--- src/rtl/sc_speed_selector_pkg.sv ---
// Shared definitions for the speed selector and the downstream velocity counter:
// FSM state encoding, 2-bit speed codes and the lockout counter width.
package sc_speed_selector_pkg;

   typedef enum logic [2:0] {
      ST_STOP,
      ST_VEL1,
      ST_VEL2,
      ST_VEL3,
      ST_PENALTY
   } state_t;

   typedef logic [1:0] speed_code_t;

   localparam speed_code_t SPEED_SLOW   = 2'b01;
   localparam speed_code_t SPEED_MEDIUM = 2'b10;
   localparam speed_code_t SPEED_FAST   = 2'b11;

   localparam int unsigned PENALTY_CNT_W = 27;

   // Speed code presented for a given state; never returns 00.
   function automatic speed_code_t speed_code(input state_t s);
      case (s)
         ST_VEL2: speed_code = SPEED_MEDIUM;
         ST_VEL3: speed_code = SPEED_FAST;
         default: speed_code = SPEED_SLOW;
      endcase
   endfunction

endpackage

--- src/rtl/sc_button_edge.sv ---
// Two-flop synchronizer plus previous-value register for an active-low
// pushbutton; emits a one-cycle pulse on each new press (1 -> 0 transition).
module sc_button_edge (
   input  logic i_clk,
   input  logic i_rst_n,
   input  logic i_btn_n,
   output logic o_press
);

   logic r_sync1;
   logic r_sync2;
   logic r_prev;

   // Synchronize the raw button and keep its previous synchronized value;
   // all flops reset to the released level so reset release makes no event.
   always_ff @(posedge i_clk or negedge i_rst_n) begin
      if (!i_rst_n) begin
         r_sync1 <= 1'b1;
         r_sync2 <= 1'b1;
         r_prev  <= 1'b1;
      end else begin
         r_sync1 <= i_btn_n;
         r_sync2 <= r_sync1;
         r_prev  <= r_sync2;
      end
   end

   assign o_press = ~r_sync2 & r_prev;

endmodule

--- src/rtl/sc_speed_selector.sv ---
// Speed selector FSM: accel/brake buttons step the speed code, a crash forces
// a timed lockout (PENALTY) after which the vehicle restarts from STOP.
import sc_speed_selector_pkg::*;

module sc_speed_selector #(
   parameter int unsigned PENALTY_CYCLES = 100000000
) (
   input  logic       SC_SPEED_SELECTOR_CLOCK_50,
   input  logic       SC_SPEED_SELECTOR_RESET_InLow,
   input  logic       SC_SPEED_SELECTOR_ACCEL_InLow,
   input  logic       SC_SPEED_SELECTOR_BRAKE_InLow,
   input  logic       SC_SPEED_SELECTOR_CRASH_InLow,
   output logic [1:0] SC_SPEED_SELECTOR_SELECTIONVEL_OutBus,
   output logic       SC_SPEED_SELECTOR_ENABLE_OutLow,
   output logic       SC_SPEED_SELECTOR_PENALTY_OutLow
);

   localparam logic [PENALTY_CNT_W-1:0] PENALTY_LOAD = PENALTY_CNT_W'(PENALTY_CYCLES - 1);

   logic                     w_accel;
   logic                     w_brake;
   state_t                   r_state;
   state_t                   w_state_next;
   logic [PENALTY_CNT_W-1:0] r_cnt;
   logic [PENALTY_CNT_W-1:0] w_cnt_next;
   speed_code_t              r_sel;
   logic                     r_en_n;
   logic                     r_pen_n;

   sc_button_edge u_accel (
      .i_clk   (SC_SPEED_SELECTOR_CLOCK_50),
      .i_rst_n (SC_SPEED_SELECTOR_RESET_InLow),
      .i_btn_n (SC_SPEED_SELECTOR_ACCEL_InLow),
      .o_press (w_accel)
   );

   sc_button_edge u_brake (
      .i_clk   (SC_SPEED_SELECTOR_CLOCK_50),
      .i_rst_n (SC_SPEED_SELECTOR_RESET_InLow),
      .i_btn_n (SC_SPEED_SELECTOR_BRAKE_InLow),
      .o_press (w_brake)
   );

   // Next-state logic: crash overrides everything, brake wins over accel,
   // button events are ignored while the lockout counter runs.
   always_comb begin
      w_state_next = r_state;
      w_cnt_next   = r_cnt;
      if (!SC_SPEED_SELECTOR_CRASH_InLow) begin
         w_state_next = ST_PENALTY;
         w_cnt_next   = PENALTY_LOAD;
      end else begin
         case (r_state)
            ST_STOP: begin
               if (!w_brake && w_accel) w_state_next = ST_VEL1;
            end
            ST_VEL1: begin
               if (w_brake)      w_state_next = ST_STOP;
               else if (w_accel) w_state_next = ST_VEL2;
            end
            ST_VEL2: begin
               if (w_brake)      w_state_next = ST_VEL1;
               else if (w_accel) w_state_next = ST_VEL3;
            end
            ST_VEL3: begin
               if (w_brake)      w_state_next = ST_VEL2;
            end
            ST_PENALTY: begin
               if (r_cnt == '0) w_state_next = ST_STOP;
               else             w_cnt_next   = r_cnt - 1'b1;
            end
            default: begin
               w_state_next = ST_STOP;
               w_cnt_next   = '0;
            end
         endcase
      end
   end

   // State, lockout counter and registered outputs; outputs are decoded from
   // the next state so they change on the same edge as the state.
   always_ff @(posedge SC_SPEED_SELECTOR_CLOCK_50 or negedge SC_SPEED_SELECTOR_RESET_InLow) begin
      if (!SC_SPEED_SELECTOR_RESET_InLow) begin
         r_state <= ST_STOP;
         r_cnt   <= '0;
         r_sel   <= SPEED_SLOW;
         r_en_n  <= 1'b1;
         r_pen_n <= 1'b1;
      end else begin
         r_state <= w_state_next;
         r_cnt   <= w_cnt_next;
         r_sel   <= speed_code(w_state_next);
         r_en_n  <= (w_state_next == ST_STOP) || (w_state_next == ST_PENALTY);
         r_pen_n <= (w_state_next != ST_PENALTY);
      end
   end

   assign SC_SPEED_SELECTOR_SELECTIONVEL_OutBus = r_sel;
   assign SC_SPEED_SELECTOR_ENABLE_OutLow       = r_en_n;
   assign SC_SPEED_SELECTOR_PENALTY_OutLow      = r_pen_n;

endmodule

--- config.mk ---
export PLATFORM = asap7
export DESIGN_NAME = sc_speed_selector
export DESIGN_NICKNAME = d
export VERILOG_FILES = /design/src/rtl/sc_speed_selector_pkg.sv /design/src/rtl/sc_button_edge.sv /design/src/rtl/sc_speed_selector.sv
export SDC_FILE = /design/constraint.sdc
export NUM_CORES = 1
export LEC_CHECK = 0
export BUFFER_PORTS_ARGS = -buffer_cell BUFx2_ASAP7_75t_R
export CELL_PAD_IN_SITES_DETAIL_PLACEMENT = 0
export CELL_PAD_IN_SITES_GLOBAL_PLACEMENT = 2
export CORE_MARGIN = 1
export CORE_UTILIZATION = 35
export CORNER = WC
export DETAILED_ROUTE_END_ITERATION = 16
export PLACE_DENSITY_LB_ADDON = 0.1
export SYNTH_ARGS = -nofsm -noshare
export SYNTH_HDL_FRONTEND = slang
export SYNTH_SLANG_ARGS = --single-unit
--- constraint.sdc ---
# times in ps, capacitances in fF
create_clock -name SC_SPEED_SELECTOR_CLOCK_50 -period 520 [get_ports SC_SPEED_SELECTOR_CLOCK_50]
set_input_delay 104 -clock SC_SPEED_SELECTOR_CLOCK_50 [delete_from_list [all_inputs] [get_ports SC_SPEED_SELECTOR_CLOCK_50]]
set_output_delay 104 -clock SC_SPEED_SELECTOR_CLOCK_50 [all_outputs]
set_load 0.5 [all_outputs]
Word level (Yosys, flattened, before mapping)
Cells that the tools add are included.

word-level totals
  register bits = 40
  bits of input ports = 5
  output and inout bits = 4
  logic and storage cells = 47

operators by class
  bitwise logic cells = 4
  add/subtract/negate cells = 1
  mux-type cells = 13
  equality and inequality tests = 10
  reductions and logical operators = 8

operators with widths
  kind                                                                   count
  27-bit two-way mux                                                     2
  27-bit case mux with 2 select lines                                    1
  27-bit logical NOT                                                     1
  27-bit by 1-bit subtractor with 27-bit output, second input constant   1
  3-bit two-way mux                                                      8
  3-bit case mux with 5 select lines                                     1
  3-bit by 2-bit equality test with 1-bit output, second input constant  4
  3-bit equality test, second input constant                             2
  3-bit logical NOT                                                      2
  3-bit inequality test, second input constant                           2
  2-bit case mux with 2 select lines                                     1
  4-bit OR reduction                                                     1
  3-bit by 1-bit equality test with 1-bit output, second input constant  1
  1-bit AND                                                              2
  2-bit inequality test, second input constant                           1
  1-bit inverter                                                         2
  2-bit AND reduction                                                    1
  1-bit logical AND                                                      1
  1-bit logical NOT                                                      1
  1-bit logical OR                                                       1

Logic depth before layout (Yosys ltp)
Gate-level depths: netlist of the first run.

  depth in word-level cells = 9
  mapped depth = 7
  mapped depth without buffers = 5

Modules after synthesis
From an unflattened synthesis of the first run, not the netlist that was laid out.

unflattened totals
  cells, all modules = 255
  area total of the unflattened synthesis = 35.254 µm²

modules (own cells, without submodules)
  module             times used  cells each  area each (µm²)  sequential area each (µm²)
  sc_speed_selector  1           241         32.338           12.510
  sc_button_edge     2           7           1.458            1.137

Worst setup path before layout of the first run
Ideal clock, no wire load.

  kind = register -> register
  start point = register r_cnt[12]
  end point = register r_cnt[19]
  setup slack = 79.2 ps
  stages on the path, launching flop included = 7
  buffers on the path = 2
  setup time = 33.3 ps
  arrival time = 407.5 ps
  path through = DFFASRHQNx1 > AND4x2 > AND4x2 > AO31x2 > BUFx3 > AO32x1 > BUFx2

between the ends
  cells in the longest elaborated chain, start to end = 4

ends and longest elaborated chain
  what                                           RTL line                 RTL
  from (decl)                                    sc_speed_selector.sv:24  logic [PENALTY_CNT_W-1:0] r_cnt;
  from (signal assigned)                         sc_speed_selector.sv:91  r_cnt <= w_cnt_next;
  27-bit by 1-bit subtractor with 27-bit output  sc_speed_selector.sv:70  else w_cnt_next = r_cnt - 1'b1;
  27-bit two-way mux                             sc_speed_selector.sv:69  if (r_cnt == '0) w_state_next = ST_STOP;
  27-bit case mux with 2 select lines            sc_speed_selector.sv:53  case (r_state)
  27-bit two-way mux                             sc_speed_selector.sv:49  if (!SC_SPEED_SELECTOR_CRASH_InLow) begin

Several ways; a longest one is shown, not always the timed one. The select of a mux whose other input is x is not followed.
A chain may end at the register's enable or synchronous reset.

Final worst setup path of the first run
  start point = register r_cnt[15]
  end point = register r_cnt[1]

between the ends
  cells in the longest elaborated chain, start to end = 3

ends and longest elaborated chain
  what                             RTL line
  27-bit logical NOT               sc_speed_selector.sv:69
  3-bit inequality test (no line)  --
  2-bit AND reduction (no line)    --

No other way between the ends.

==> impl_metrics.json, run 1 <==
{
  "status": "complete, no violations",
  "rows": 36,
  "synth.most_common_cell": "DFFASRHQNx1",
  "place.gp.congestion": 0.5318,
  "fin_skew_ps": 8.955,
  "root_buffer": "BUFx2",
  "wl_um": 725,
  "postSynthCellCount": 242,
  "yosys.area.top_type": "DFFASRHQNx1",
  "fillers": 487,
  "ys_warn_count": 1,
  "cts_buffer_depth": 2,
  "hold_ws_ps": 10.07,
  "place_ws_ps": 65.37,
  "finalPower_uw": 103.9,
  "dpl_cell_area_um2": 38.78,
  "cts.clk_slew.worst_paths_ps": 62,
  "synth.distinct_cells": 33,
  "fp.dieArea_um2": 140.4,
  "synth_area_per_cell_um2": 0.1403,
  "dp_hpwl_um": 513.8,
  "max_freq_mhz": 2184,
  "cts.sinks": 39,
  "pin_count": 9,
  "final_cell_count_no_fill": 377,
  "power_density_mw_per_mm2": 2628,
  "dieHeight_um": 11.85,
  "ys.flop_type": "DFFASRHQNx1",
  "nets": 309,
  "fin_crit_ps": 457.9,
  "finalSetupViolations": 0,
  "hp-class": "primary input to flip-flop",
  "syn-cell-area_um2": 33.94,
  "antenna_cells": 0,
  "relSlewSlack_pct": 39.26,
  "end_kind": "flip-flop",
  "drc_errors": 0,
  "cts_tree": "done",
  "areaGrowthSynthToFinish_pct": 16.45,
  "rsz0062_at_grt": "false",
  "setup_tns_ps": 0,
  "synth-seq-area-share_pct": 43.56,
  "worstPathMaxFanout": 12,
  "layout-drive-gt1-share_pct": 26.56,
  "switching_share_pct": 30.68,
  "netSwitchingPower_uw": 31.87,
  "irDropWorstVdd_uv": 925.2,
  "drtAntennaViolNets": 0,
  "die_w_um": 11.85,
  "critPathTopFamily": "simple AND/OR/NAND/NOR gates",
  "yosysTopAreaCellShare_pct": 43.56,
  "worst_pin_slew_ps": 194.4,
  "worst_path_max_delay_cell": "DFFASRHQNx1",
  "p_seq_share_pct": 52.0,
  "dr_total_vias": 2447,
  "ctsHoldBuffers": 0,
  "final_util_pct": 41.61,
  "grt_pass1_wl_um": 1153,
  "track_usage_pct": 6.617,
  "post-route-period-util_pct": 88.06,
  "dr.pass1.iters": 4,
  "start_util_pct": 35.73,
  "numCtsBuffers": 5,
  "seq_area_um2": 14.78,
  "setup_slack_ps": 62.07,
  "p_int_uw": 71.59,
  "required_ps": 603,
  "grt_max_degree": 26,
  "wl_per_cell_um": 1.923,
  "cts_setup_buffers": 0,
  "ys_ff_latch": 39,
  "combPwrFrac_pct": 8.4,
  "core_um2": 95.00,
  "synthTopCellsByCount": "DFFASRHQNx1, INVx1, AND3x1, AND2x2, AO21x1",
  "path_buf_inv": 1,
  "finalHoldViolCount": 0,
  "crit_type": "flip-flop to flip-flop",
  "crit_path_start_kind": "flip-flop",
  "fin_area_um2": 39.53,
  "first_iter_violations": 77,
  "crit_path_max_incr_delay_ps": 110,
  "cp_cell_sequence": "AND4x2 > AND4x2 > AOI21x1 > BUFx2 > AO21x1 > AO21x1",
  "multi_input_area_um2": 16.72,
  "synthArstFlopShare_pct": 100.0,
  "p_leak_nw": 430.8,
  "dpl.cell_count": 369,
  "htreeDepth": 2,
  "vias_per_cell": 6.491,
  "cts-resized-gates": 0,
  "max_cap_viol_count": 0,
  "slew_viol_final": 0,
  "overflow": 0,
  "synthTopCellsByArea": "DFFASRHQNx1, AND3x1, AND2x2",
  "clk_latency_ps": 83,
  "portBuffers": 8,
  "clockPowerShare_pct": 39.6,
  "worstPathArrival_ps": 541,
  "grt_pass1_vias": 2224
}
==> worst register-to-register path, delay by kind of cell, from the launching register on <==
family	cells	stage delay (ps)
buffers and inverters	1	63
AO/OA/AOI/OAI	3	129
AND/OR/NAND/NOR	2	157
flip-flops	1	110
==> logic make-up after synthesis <==
kind of cell / after synthesis / share of synthesized area [%]
other: 1 / 0.1289
AOI/OAI and AO/OA: 59 / 20.79
xor gates and xnor gates: 1 / 0.4725
and+or+nand+nor: 100 / 28.01
buffers and inverters: 42 / 7.045
DFF: 39 / 43.56
==> cells in the final DEF (no fill, tap or decap) <==
master and count:
AOI211x1 5, TIEHIx1 39, AOI21x1 9, DFFASRHQNx1 39
OR3x2 1, NOR2x1 6, NAND2x2 1, OAI21x1 6
OR3x1 12, OR4x1 2, AO32x1 2, AO21x1 17
NAND3x1 1, NOR3x1 1, BUFx2 35, AND2x4 1
NAND2x1 15, OR2x2 2, AND2x2 17, INVx3 1
AND5x1 3, AO221x1 8, INVx2 1, AND4x2 5
AND4x1 13, XNOR2x2 1, AND3x2 2, OA21x2 6
INVx1 28, OA211x2 4, AO31x2 2, INVx5 1
AND3x1 18, BUFx10 1
==> layer usage <==
layer | wire [um] | up-vias | GRT usage [%]
M3 | 355 | 88 | 12.81
M7 | 0 | - | 0
M4 | 37 | 13 | 1.454
M2 | 320 | 1405 | 16.60
M5 | 12 | 0 | 1.506
M1 | - | 941 | -
M6 | 0 | 0 | 0
==> flip-flops by register name, indices dropped and copies added (netlist names) <==
name and flops:
r_cnt 27, SC_SPEED_SELECTOR_SELECTIONVEL_OutBus 2, r_state 2, SC_SPEED_SELECTOR_ENABLE_OutLow 1, SC_SPEED_SELECTOR_PENALTY_OutLow 1, u_accel.r_prev 1
u_accel.r_sync1 1, u_accel.r_sync2 1, u_brake.r_prev 1, u_brake.r_sync1 1, u_brake.r_sync2 1
==> path summary, 6_finish.rpt <==
kind | startpoint | end | slack, ps | cells past startpoint
max in group asynchronous | SC_SPEED_SELECTOR_RESET_InLow | r_cnt[21]$_DFFE_PN0P_ | 339 | 2
setup / recovery | r_cnt[15]$_DFFE_PN0P_ | r_cnt[1]$_DFFE_PN0P_ | 62 | 6
setup reg to reg | r_cnt[15]$_DFFE_PN0P_ | r_cnt[1]$_DFFE_PN0P_ | 62 | 6
min in group asynchronous | SC_SPEED_SELECTOR_RESET_InLow | r_cnt[4]$_DFFE_PN0P_ | 41 | 1
hold reg to reg | u_accel.r_sync1$_DFF_PN1_ | u_accel.r_sync2$_DFF_PN1_ | 66 | 1
hold / removal | SC_SPEED_SELECTOR_ACCEL_InLow | u_accel.r_sync1$_DFF_PN1_ | 10 | 1
==> area by class of cell <==
class / instances / area share, %
timing repair buffer: 30 / 5.533
inverter: 29 / 3.246
tie: 39 / 4.316
multi-input combinational: 160 / 42.31
clock inverter: 2 / 0.4426
clock buffer: 6 / 1.439
tap: 72 / 5.312
sequential: 39 / 37.40
==> power groups by stage <==
stage | logic (mW) | registers, mW | clock network [mW]
floorplan | 0.00589 | 0.0558 | 0
finish | 0.00871 | 0.0540 | 0.0412
global placement | 0.00875 | 0.0558 | 0
CTS | 0.00875 | 0.0540 | 0.0418
detailed placement | 0.00874 | 0.0558 | 0
global route | 0.00941 | 0.0541 | 0.0435
Note: power is estimated with default switching activity, not from simulation.
==> run 2, diff against run 1 <==
--- a/config.mk
+++ b/config.mk
@@ -13,6 +13,7 @@
 export CORNER = WC
 export DETAILED_ROUTE_END_ITERATION = 16
 export PLACE_DENSITY_LB_ADDON = 0.1
+export REMOVE_ABC_BUFFERS = 1
 export SYNTH_ARGS = -nofsm -noshare
 export SYNTH_HDL_FRONTEND = slang
 export SYNTH_SLANG_ARGS = --single-unit
==> constraint.sdc (replaced) <==
# times in ps, capacitances in fF
create_clock -name SC_SPEED_SELECTOR_CLOCK_50 -period 460 [get_ports SC_SPEED_SELECTOR_CLOCK_50]
set_input_delay 92 -clock SC_SPEED_SELECTOR_CLOCK_50 [delete_from_list [all_inputs] [get_ports SC_SPEED_SELECTOR_CLOCK_50]]
set_output_delay 92 -clock SC_SPEED_SELECTOR_CLOCK_50 [all_outputs]
set_load 0.5 [all_outputs]
==> run 2 against run 1 <==
  * Utilization rose by 0.84 points
  * Maximum frequency rose by 2.8%
  * Sequential cell count did not move
  * Count of clock-buffer cells in the layout did not move
  * Non-clock buffer count rose by 11
  * Hold slack improved by 14 ps
  * Final area rose by 2.0%
  * Sequential share of layout area fell by 0.74 points
==> impl_metrics.json, run 2 (synthesis gave the netlist of run 1 again) <==
{
  "status": "complete, no violations",
  "fin_area_um2": 40.33,
  "largest_reg_flops": 27,
  "worstPathArrival_ps": 501,
  "post-route-period-util_pct": 96.87,
  "numCtsBuffers": 5,
  "portBuffers": 8,
  "finalPower_uw": 115.9,
  "hold_path_end": "u_accel.r_sync1$_DFF_PN1_",
  "track_usage_pct": 6.449,
  "critical_path.startpoint": "r_cnt[6]$_DFFE_PN0P_",
  "layout-drive-gt1-share_pct": 29.11,
  "layout_commonest_cell": "BUFx2",
  "fin_skew_ps": 9.933,
  "layout_common_cells": "BUFx2, DFFASRHQNx1, TIEHIx1, INVx1, AND3x1",
  "dr_total_vias": 2480,
  "worst_pin_slew_ps": 245.5,
  "wl_m4_um": 33,
  "dp_hpwl_um": 515.3,
  "crit_type": "flip-flop to flip-flop",
  "antenna_cells": 0,
  "cts.sinks": 39,
  "grt_pass1_vias": 2357,
  "clk_latency_ps": 83,
  "rrSetupSlack_ps": 14,
  "fin_crit_ps": 445.6,
  "first_iter_violations": 55,
  "drtAntennaViolNets": 0,
  "dr.pass1.iters": 4,
  "core_um2": 95.00,
  "cts.clk_slew.worst_paths_ps": 64,
  "max_cap_viol_count": 0,
  "dpl_cell_area_um2": 39.45,
  "cts_tree": "done",
  "root_buffer": "BUFx2",
  "irDropWorstVdd_uv": 871.8,
  "pin_count": 9,
  "grt_max_degree": 34,
  "final_util_pct": 42.45,
  "required_ps": 515,
  "grt_pass1_wl_um": 1133,
  "final_cell_count_no_fill": 388,
  "vias_per_cell": 6.392,
  "hp-class": "primary input to flip-flop",
  "start_util_pct": 35.73,
  "setup_tns_ps": 0,
  "areaGrowthSynthToFinish_pct": 18.82,
  "power_density_mw_per_mm2": 2874,
  "top_layer": "M5",
  "place.gp.congestion": 0.5507,
  "finalHoldViolCount": 0,
  "rsz0062_at_grt": "false",
  "reg2reg_from": "r_cnt[6]$_DFFE_PN0P_",
  "cts_buffer_depth": 2,
  "rows": 36,
  "max_freq_mhz": 2244,
  "finalSetupViolations": 0,
  "min-delay-start": "SC_SPEED_SELECTOR_ACCEL_InLow",
  "worstPathMaxFanout": 19,
  "end_kind": "flip-flop",
  "m2_length_um": 306,
  "hold_depth": 2,
  "dr_wl_m3_um": 358,
  "ff2ff_path_depth": 5,
  "wl_um": 709,
  "top_register": "r_cnt",
  "wl_per_cell_um": 1.827,
  "nets": 320,
  "fp.dieArea_um2": 140.4,
  "overflow": 0,
  "p_leak_nw": 451.6,
  "crit_path_start_kind": "flip-flop",
  "relSlewSlack_pct": 23.30,
  "htreeDepth": 2,
  "slew_viol_final": 0,
  "drc_errors": 0,
  "worstReg2RegEnd": "r_cnt[12]$_DFFE_PN0P_",
  "dpl.cell_count": 378,
  "die_w_um": 11.85,
  "cts-resized-gates": 0,
  "dieHeight_um": 11.85
}
==> run 2: cell count changes in the layout (fill, tap and decap cells not counted), sizes merged <==
| cell | before | now |
|---|---|---|
| BUF | 36 | 47 |
==> run 2: report_power, final <==
| group | internal [mW] | switching (mW) | leakage (nW) |
|---|---|---|---|
| Clock | 0.0166 | 0.0285 | 11.2 |
| Sequential | 0.0602 | 0.000769 | 102 |
| Combinational | 0.00280 | 0.00658 | 338 |
==> run 2: per-stage QoR <==
| stage | hold slack (ps) | setup slack, ps |
|---|---|---|
| after floorplan | 49.16 | 28.32 |
| after global placement | 70.15 | 27.49 |
| after detailed placement | 70.68 | 25.87 |
| after CTS | 21.20 | 15.32 |
| after global routing | 16.62 | 1.135 |
| final | 24.09 | 14.38 |
==> run 2: cell type report <==
| class | instances | area (um2) |
|---|---|---|
| Fill cell | 512 | 54.68 |
| Multi-Input combinational cell | 160 | 16.72 |
| Sequential cell | 39 | 14.78 |
| Timing Repair Buffer | 41 | 3.003 |
| Tap cell | 72 | 2.100 |
| Tie cell | 39 | 1.706 |
| Inverter | 29 | 1.283 |
| Clock buffer | 6 | 0.5395 |
| Clock inverter | 2 | 0.1895 |
==> run 2: layer usage <==
layer / track usage [%] / vias to the layer above
M3: 13.65 / 85
M7: 0 / -
M1: - / 963
M2: 14.94 / 1421
M4: 1.221 / 11
M5: 1.476 / 0
M6: 0 / 0
==> run 2: how the worst max path moves through the flow <==
stage	to	slack, ps	depth (start not counted)
final	r_cnt[12]$_DFFE_PN0P_	14	5
after global routing	r_cnt[1]$_DFFE_PN0P_	1	6
after detailed placement	r_cnt[12]$_DFFE_PN0P_	26	5
after floorplan	r_cnt[17]$_DFFE_PN0P_	28	5
after CTS	r_cnt[12]$_DFFE_PN0P_	15	5
after global placement	r_cnt[1]$_DFFE_PN0P_	27	6
==> run 2: critical path: stages, from the launching register on <==
cell and delay, ps:
DFFASRHQNx1 107, AND5x1 76, AND4x2 70, AO31x2 81
AO21x1 43, OA211x2 38
==> run 2: repair_timing <==
item                      in CTS  in global routing
setup buffers                  0                  0
hold buffers                   2                  0
hold endpoints to repair       2                  0
==> run 3, diff against run 2 <==
--- a/config.mk
+++ b/config.mk
@@ -8,7 +8,7 @@
 export BUFFER_PORTS_ARGS = -buffer_cell BUFx2_ASAP7_75t_R
 export CELL_PAD_IN_SITES_DETAIL_PLACEMENT = 0
 export CELL_PAD_IN_SITES_GLOBAL_PLACEMENT = 2
-export CORE_MARGIN = 1
+export CORE_MARGIN = 2
 export CORE_UTILIZATION = 35
 export CORNER = WC
 export DETAILED_ROUTE_END_ITERATION = 16
==> constraint.sdc (replaced) <==
# times in ps, capacitances in fF
create_clock -name SC_SPEED_SELECTOR_CLOCK_50 -period 460 [get_ports SC_SPEED_SELECTOR_CLOCK_50]
set_input_delay 46 -clock SC_SPEED_SELECTOR_CLOCK_50 [delete_from_list [all_inputs] [get_ports SC_SPEED_SELECTOR_CLOCK_50]]
set_output_delay 46 -clock SC_SPEED_SELECTOR_CLOCK_50 [all_outputs]
set_load 0.5 [all_outputs]
==> run 3 against run 2 <==
  * Sequential power about the same
  * Hold slack got worse by 5.3 ps
  * Highest routed layer unchanged
  * Clock power rose by 2%
  * Non-clock buffer count increased by 8
  * Utilization is 2.0 points higher
  * Via count up 2.1%
  * Critical endpoint is now r_cnt[23]$_DFFE_PN0P_
  * Critical path depth rose by 1
==> impl_metrics.json, run 3 (synthesis gave the netlist of run 1 again) <==
{
  "max_cap_viol_count": 0,
  "wl_per_cell_um": 1.896,
  "grt_pass1_wl_um": 1205,
  "dp_hpwl_um": 536.4,
  "grt_pass1_vias": 2289,
  "relSlewSlack_pct": 23.15,
  "reg2reg_from": "r_cnt[3]$_DFFE_PN0P_",
  "max_freq_mhz": 2260,
  "slew_viol_final": 0,
  "vias_per_cell": 6.426,
  "root_buffer": "BUFx2",
  "worst_pin_slew_ps": 245.9,
  "m2_usage_pct": 11.72,
  "cts.clk_slew.worst_paths_ps": 61,
  "layout_common_cells": "BUFx2, DFFASRHQNx1, TIEHIx1, INVx1, AND3x1",
  "core_um2": 92.36,
  "pin_count": 9,
  "min-delay-start": "SC_SPEED_SELECTOR_CRASH_InLow",
  "drc_errors": 0,
  "hold_ws_ps": 18.75,
  "fin_crit_ps": 442.5,
  "clk_latency_ps": 83,
  "areaGrowthSynthToFinish_pct": 21.09,
  "setup_tns_ps": 0,
  "largest_reg_flops": 27,
  "status": "complete, no violations",
  "layout-drive-gt1-share_pct": 30.86,
  "busiest_layer": "M2",
  "finalSetupViolations": 0,
  "start_util_pct": 36.75,
  "end_kind": "flip-flop",
  "cts_buffer_depth": 2,
  "numCtsBuffers": 5,
  "multi_input_area_um2": 16.72,
  "post-route-period-util_pct": 96.21,
  "top_register": "r_cnt",
  "htreeDepth": 2,
  "power_density_mw_per_mm2": 2860,
  "critical_path.startpoint": "r_cnt[3]$_DFFE_PN0P_",
  "worstPathArrival_ps": 523,
  "antenna_cells": 0,
  "dr_total_vias": 2532,
  "fin_skew_ps": 9.091,
  "place.gp.congestion": 0.5499,
  "layout_commonest_cell": "BUFx2",
  "cts.sinks": 39,
  "dr.pass1.iters": 3,
  "m3_usage_pct": 9.665,
  "rows": 35,
  "irDropWorstVdd_uv": 900.0,
  "required_ps": 540,
  "drtAntennaViolNets": 0,
  "seq_area_um2": 14.78,
  "finalHoldViolCount": 0,
  "hp-class": "primary input to flip-flop",
  "fillers": 519,
  "crit_type": "flip-flop to flip-flop",
  "p_leak_nw": 475.0,
  "rsz0062_at_grt": "false",
  "first_iter_violations": 74,
  "fp.dieArea_um2": 191.7,
  "dieHeight_um": 13.85,
  "worstPathMaxFanout": 6,
  "overflow": 0,
  "finalPower_uw": 117.6,
  "dr_wl_m3_um": 375,
  "track_usage_pct": 4.882,
  "nets": 328,
  "cts_tree": "done",
  "die_w_um": 13.85,
  "cts-resized-gates": 0,
  "crit_path_start_kind": "flip-flop",
  "use_m4_pct": 1.245,
  "portBuffers": 8,
  "wl_m4_um": 30,
  "rrSetupSlack_ps": 17,
  "m2_length_um": 330,
  "wl_um": 747,
  "grt_max_degree": 33
}
==> run 3: critical path: stages (launching register included) <==
cell and delay, ps:
DFFASRHQNx1 123, AND5x1 77, AND4x2 71, AOI21x1 45
BUFx6f 42, AND4x1 25, OR4x1 56
==> run 3: metal layers <==
| layer | up-vias | share of wire (%) |
|---|---|---|
| M7 | - | 0 |
| M6 | 0 | 0 |
| M5 | 0 | 1.5 |
| M4 | 10 | 4.0 |
| M3 | 63 | 50 |
| M2 | 1480 | 44 |
| M1 | 979 | - |
==> run 3: final cells by class <==
cell class | count | share of cell area, %
well taps | 70 | 4.966
inverters | 29 | 3.122
repair buffers | 49 | 9.294
clock inverters | 2 | 0.4257
multi-input cells | 160 | 40.69
clock buffers | 6 | 1.383
tie cells | 39 | 4.150
flip-flops and latches | 39 | 35.97
==> run 3: path summary, 6_finish.rpt <==
| kind | to | cells past startpoint |
|---|---|---|
| setup / recovery | r_cnt[23]$_DFFE_PN0P_ | 6 |
| hold / removal | r_state[0]$_DFF_PN0_ | 2 |
| setup reg to reg | r_cnt[23]$_DFFE_PN0P_ | 6 |
| hold reg to reg | u_accel.r_sync2$_DFF_PN1_ | 1 |
| max in group asynchronous | r_cnt[14]$_DFFE_PN0P_ | 3 |
| min in group asynchronous | r_state[2]$_DFF_PN0_ | 2 |
==> run 3: where the power goes <==
part / switching, mW / internal (mW)
clock network: 0.0282 / 0.0179
logic: 0.00685 / 0.00316
registers: 0.000751 / 0.0602
total: 0.0358 / 0.0813
==> run 3: repair_timing <==
item	in CTS	in global routing
hold endpoints to repair	5	0
hold buffers	7	0
setup buffers	6	0
endpoints found under the setup margin	2	0
==> run 3: metrics by stage <==
stage	instance area [um2]	setup slack (ps)	utilization, %	instances
after global routing	41.10	4.417	44.50	394
after global placement	39.16	2.014	42.40	373
after floorplan	34.50	28.32	-	267
after detailed placement	39.16	1.145	42.40	373
final	41.10	17.45	44.50	394
after CTS	41.10	20.68	44.50	394
